### src/rtl/mem_arb_pkg.sv
// Shared types for the unified-memory arbiter between fetch and data ports.
package mem_arb_pkg;
  localparam int ST_W = 3;

  typedef enum logic [ST_W-1:0] {
    ST_IDLE,
    ST_BUSY_I,
    ST_BUSY_D,
    ST_RESP_I,
    ST_RESP_D
  } state_e;
endpackage

### src/rtl/mem_arbiter.sv
// Arbitrates one multi-cycle memory between the fetch (read-only) and data ports,
// latching each request and returning one-cycle acks with registered read data.
module mem_arbiter
  import mem_arb_pkg::*;
#(
  parameter int ADDR_W  = 16,
  parameter int DATA_W  = 16,
  parameter int TIMEOUT = 15
) (
  input  logic              clk,
  input  logic              rst,
  input  logic              i_req,
  input  logic [ADDR_W-1:0] i_addr,
  input  logic              i_cancel,
  output logic              i_ack,
  output logic [DATA_W-1:0] i_rdata,
  output logic              i_stall,
  input  logic              d_req,
  input  logic              d_wr,
  input  logic [ADDR_W-1:0] d_addr,
  input  logic [DATA_W-1:0] d_wdata,
  output logic              d_ack,
  output logic [DATA_W-1:0] d_rdata,
  output logic              d_stall,
  output logic              mem_enable,
  output logic              mem_wr,
  output logic [ADDR_W-1:0] mem_addr,
  output logic [DATA_W-1:0] mem_wdata,
  input  logic [DATA_W-1:0] mem_rdata,
  input  logic              mem_valid,
  output logic              err
);
  localparam int CNT_W = $clog2(TIMEOUT + 1);

  state_e              state_q, state_d;
  logic [ADDR_W-1:0]   addr_q, addr_d;
  logic                wr_q, wr_d;
  logic [DATA_W-1:0]   wdata_q, wdata_d;
  logic [CNT_W-1:0]    cnt_q, cnt_d;
  logic                cancel_q, cancel_d;
  logic                err_q, err_d;
  logic [DATA_W-1:0]   i_rdata_q, i_rdata_d;
  logic [DATA_W-1:0]   d_rdata_q, d_rdata_d;

  logic grant_i, grant_d, tmo, rd_done;
  logic [DATA_W-1:0] rd_val;

  always_comb begin
    state_d   = state_q;
    addr_d    = addr_q;
    wr_d      = wr_q;
    wdata_d   = wdata_q;
    cnt_d     = cnt_q;
    cancel_d  = cancel_q;
    err_d     = err_q;
    i_rdata_d = i_rdata_q;
    d_rdata_d = d_rdata_q;
    grant_i   = 1'b0;
    grant_d   = 1'b0;
    // Counter holds the number of BUSY cycles already elapsed.
    tmo       = (cnt_q >= CNT_W'(TIMEOUT - 1));
    rd_done   = mem_valid | tmo;
    rd_val    = mem_valid ? mem_rdata : '0;

    if ((state_q == ST_BUSY_I || state_q == ST_BUSY_D) && cnt_q != CNT_W'(TIMEOUT))
      cnt_d = cnt_q + 1'b1;

    case (state_q)
      ST_IDLE: begin
        if (d_req)      grant_d = 1'b1;
        else if (i_req) grant_i = 1'b1;
      end
      ST_BUSY_I: begin
        cancel_d = cancel_q | i_cancel;
        if (rd_done) begin
          if (!mem_valid) err_d = 1'b1;
          if (cancel_d) state_d = ST_IDLE;
          else begin
            i_rdata_d = rd_val;
            state_d   = ST_RESP_I;
          end
        end
      end
      ST_BUSY_D: begin
        if (wr_q) begin
          d_rdata_d = '0;
          state_d   = ST_RESP_D;
        end else if (rd_done) begin
          if (!mem_valid) err_d = 1'b1;
          d_rdata_d = rd_val;
          state_d   = ST_RESP_D;
        end
      end
      // The just-acked port still holds req this cycle, so only the other port is looked at.
      ST_RESP_I: begin
        if (d_req) grant_d = 1'b1;
        else       state_d = ST_IDLE;
      end
      ST_RESP_D: begin
        if (i_req) grant_i = 1'b1;
        else       state_d = ST_IDLE;
      end
      default: state_d = ST_IDLE;
    endcase

    if (grant_d) begin
      state_d  = ST_BUSY_D;
      addr_d   = d_addr;
      wr_d     = d_wr;
      wdata_d  = d_wdata;
      cnt_d    = '0;
      cancel_d = 1'b0;
    end else if (grant_i) begin
      state_d  = ST_BUSY_I;
      addr_d   = i_addr;
      wr_d     = 1'b0;
      wdata_d  = '0;
      cnt_d    = '0;
      cancel_d = (state_q == ST_IDLE) & i_cancel;
    end
  end

  always_ff @(posedge clk or posedge rst) begin
    if (rst) begin
      state_q   <= ST_IDLE;
      addr_q    <= '0;
      wr_q      <= 1'b0;
      wdata_q   <= '0;
      cnt_q     <= '0;
      cancel_q  <= 1'b0;
      err_q     <= 1'b0;
      i_rdata_q <= '0;
      d_rdata_q <= '0;
    end else begin
      state_q   <= state_d;
      addr_q    <= addr_d;
      wr_q      <= wr_d;
      wdata_q   <= wdata_d;
      cnt_q     <= cnt_d;
      cancel_q  <= cancel_d;
      err_q     <= err_d;
      i_rdata_q <= i_rdata_d;
      d_rdata_q <= d_rdata_d;
    end
  end

  assign i_ack      = (state_q == ST_RESP_I);
  assign d_ack      = (state_q == ST_RESP_D);
  assign i_rdata    = i_rdata_q;
  assign d_rdata    = d_rdata_q;
  assign i_stall    = i_req & ~i_ack;
  assign d_stall    = d_req & ~d_ack;
  assign mem_enable = (state_q == ST_BUSY_I) || (state_q == ST_BUSY_D);
  assign mem_wr     = (state_q == ST_BUSY_D) & wr_q;
  assign mem_addr   = addr_q;
  assign mem_wdata  = wdata_q;
  assign err        = err_q;
endmodule

### config.mk
export PLATFORM = asap7
export DESIGN_NAME = mem_arbiter
export DESIGN_NICKNAME = d
export VERILOG_FILES = /design/src/rtl/mem_arb_pkg.sv /design/src/rtl/mem_arbiter.sv
export SDC_FILE = /design/constraint.sdc
export NUM_CORES = 1
export LEC_CHECK = 0
export BUFFER_PORTS_ARGS = -buffer_cell BUFx4_ASAP7_75t_R
export CAP_MARGIN = 15
export CORE_UTILIZATION = 35
export CORNER = BC
export DETAILED_ROUTE_END_ITERATION = 10
export GPL_TIMING_DRIVEN = 1
export HOLD_SLACK_MARGIN = 3.0
export PLACE_DENSITY = 0.71
export SYNTH_ARGS = -nofsm -noshare
export SYNTH_HDL_FRONTEND = slang
export SYNTH_SLANG_ARGS = --single-unit
### constraint.sdc
# times in ps, capacitances in fF
create_clock -name clk -period 200 [get_ports clk]
set_input_delay 30 -clock clk [delete_from_list [all_inputs] [get_ports clk]]
set_output_delay 30 -clock clk [all_outputs]
set_load 1 [all_outputs]
==> results.ini <==
[status]
status = finished with violations
violations = negative setup slack

[sta]
rsz0062_at_grt = true
setup_viol = 1
worst_pin_slew_ps = 91.20
drv_slew = 0
period_needed_ps = 201.4
finClkSkew_ps = 3.887
timing.fmax_ghz = 4.966
tns_ps = -1.371
slew_headroom_pct = 71.50
period_share_pct = 100.7
timing.final.ws_setup_ps = -1.371
hold_violations = 0

[cells_and_area]
final_cell_mix = BUFx4, DFFASRHQNx1, TIEHIx1
drive_above_1_share_pct = 42.10
nNetsFinal = 667
multiInputGateArea_um2 = 16.87
ff_latch_area_um2 = 28.05
final_common_cell = BUFx4
fin_util_pct = 54.57
fill_cells = 690
antenna_cells = 0
syn2layout_area_growth_pct = 50.50

[clock_tree]
clock_latency_ps = 48
cts-root-buf = BUFx4
clock_path_buffers = 2
cts_buffers = 9
cts.sinks = 74
clk_pin_slew_ps = 19
cts_tree = built
cts_max_level = 3

[global_routing]
track_usage_pct = 8.114
grt_pass1_vias = 4082
grt_start_max_net_pins = 36
overflow = 0
grt_pass1_wl_mm = 2.018

[worst_setup_path]
max_stage_delay_ps = 52
cp_common_cell = BUFx6f
path_max_fanout = 5
critPathSlowestCell = DFFASRHQNx1
crit_type = flop to output pin
cp.required_ps = 170
critPathArrivalTime_ps = 171
cp-end-kind = output pin
critPathLaunchType = flop
ff2ff_path_depth = 7
crit_chain = BUFx6f > INVx5 > AND3x4 > NOR2x2 > BUFx6f

[power_and_ir_drop]
sequentialPowerShare_pct = 32.1
power.density_nw_per_um2 = 39130
cellLeakagePower_nw = 35.81
ir_worst_vdd_mv = 11.21
sw_frac_of_total_pct = 34.62
comb_power_share_pct = 55.3
power.internal_mw = 1.926
p_sw_mw = 1.019
clockPowerShare_pct = 12.6

[floorplanning]
die_x_um = 13.95
io_pins = 142
core-area_um2 = 137.9
initial_utilization_pct = 36.26
die_h_um = 13.95
std_cell_rows = 43
die_area_um2 = 194.7

[synthesis]
synthArstFlopShare_pct = 100.0
syn-cell-area_um2 = 50.01
ys_types = 32
yosys_warnings = 1
ys_seq_area_share_pct = 56.09
synth-main-ff-cell = DFFASRHQNx1
avgSynthCellArea_um2 = 0.1493
synth-seq-cells = 74
syn_inst = 335

[placement]
routabilityCongestion = 0.5666
dp_slack_ps = 14.64
port_buffers = 141
dp_hpwl_um = 928.2

[route]
drc = 0
drtAntennaViolNets = 0
dr.first_iter.drc_count = 101
detail_route.wirelength_mm = 1.280
first_pass_iters = 4
via_per_inst = 6.294
wire_per_inst_um = 1.863
num_vias = 4324

[hold_path]
min_path_type = primary input to flop
whs_path_depth = 3

[flow_run]
cap_viol_max_count = 0

-- power groups by stage --
| stage | registers (mW) | clock network [mW] | logic (mW) |
|---|---|---|---|
| 2_1_floorplan | 0.956 | 0 | 0.971 |
| 3_3_place_gp | 0.967 | 0 | 1.50 |
| 3_5_place_dp | 0.970 | 0 | 1.51 |
| 4_1_cts | 0.947 | 0.377 | 1.61 |
| 5_1_grt | 0.956 | 0.395 | 1.71 |
| 6_report | 0.945 | 0.371 | 1.63 |
-- sequential cells by signal, indices dropped and copies added, names as in the netlist --
signal,count
i_rdata,16
mem_wdata,16
d_rdata,16
cnt_q,4
state_q,3
wr_q,1
mem_addr,16
cancel_q,1
err,1
-- worst paths after layout --
check	start	end	slack, ps
max in group asynchronous	rst	mem_addr[13]$_DFFE_PP0P_	121
min in group asynchronous	rst	mem_addr[3]$_DFFE_PP0P_	14
max reg2reg	state_q[1]$_DFFE_PP0P_	mem_addr[4]$_DFFE_PP0P_	4
min reg2reg	err$_DFFE_PP0P_	err$_DFFE_PP0P_	38
max	state_q[0]$_DFFE_PP0P_	i_stall	-1
min	d_wdata[7]	mem_wdata[7]$_DFFE_PP0P_	11
-- synthesized netlist by cell type (3+ instances only) --
cell type     n  area (µm²)
DFFASRHQNx1  74       28.05
AND3x1       19       1.662
NOR2x1        5      0.4374
OA21x2        3      0.3062
NAND2x1       3      0.2624
BUFx2        11      0.8019
BUFx3        10      0.8748
OR3x1         5      0.4374
AO21x1       33       2.887
INVx1        77       3.368
AO32x1       50       5.832
AND2x2       18       1.575
AND4x1        3      0.3062
-- repair_timing --
| action | CTS | global route |
|---|---|---|
| endpoints found under the hold margin | 56 | 1 |
| hold buffers | 35 | 1 |
| setup endpoints to repair | 6 | 10 |
| resized for setup | 11 | 9 |
| setup buffers | 8 | 1 |
| pin swaps | 3 | 2 |
-- logic make-up (layout without fill, tap and decap cells) --
family	count (synthesis)	count (layout)	share of synthesized area [%]
buffers and inverters	100	293	10.67
AO/OA/AOI/OAI	96	96	20.76
flip-flops	74	74	56.09
AND/OR/NAND/NOR	63	63	12.04
other	1	74	0.08746
XOR/XNOR	1	1	0.3499
-- worst max-delay path, delay by kind of cell, from the launching register on --
| family | cells | cell delay, ps |
|---|---|---|
| flip-flops | 1 | 52 |
| buffers and inverters | 3 | 41 |
| AND/OR/NAND/NOR | 2 | 29 |
-- area by class of cell --
type | count | area share [%]
Sequential cell | 74 | 37.27
Multi-Input combinational cell | 160 | 22.41
Timing Repair Buffer | 200 | 25.84
Tie cell | 74 | 4.301
Inverter | 77 | 4.630
Tap cell | 86 | 3.332
Clock buffer | 10 | 1.453
Clock inverter | 6 | 0.7555
-- routing by layer --
layer	global-route usage [%]	wire length [µm]	vias up
M1	-	-	1600
M2	17.79	444	2275
M3	14.64	581	373
M4	3.941	176	76
M5	3.940	78	0
M6	0	0	0
M7	0	0	-
-- metrics by stage --
| step | instances | cell area (µm²) | total power [mW] | hold slack, ps |
|---|---|---|---|---|
| 5_1_grt | 687 | 75.26 | 3.058 | 7.873 |
| 3_3_place_gp | 626 | 69.55 | 2.469 | 37.50 |
| 2_1_floorplan | 408 | 53.20 | 1.928 | 34.54 |
| 6_report | 687 | 75.26 | 2.945 | 11.44 |
| 4_1_cts | 685 | 74.88 | 2.932 | 3.610 |
| 3_5_place_dp | 626 | 69.55 | 2.485 | 38.12 |
(Power assumes the default switching activity.)
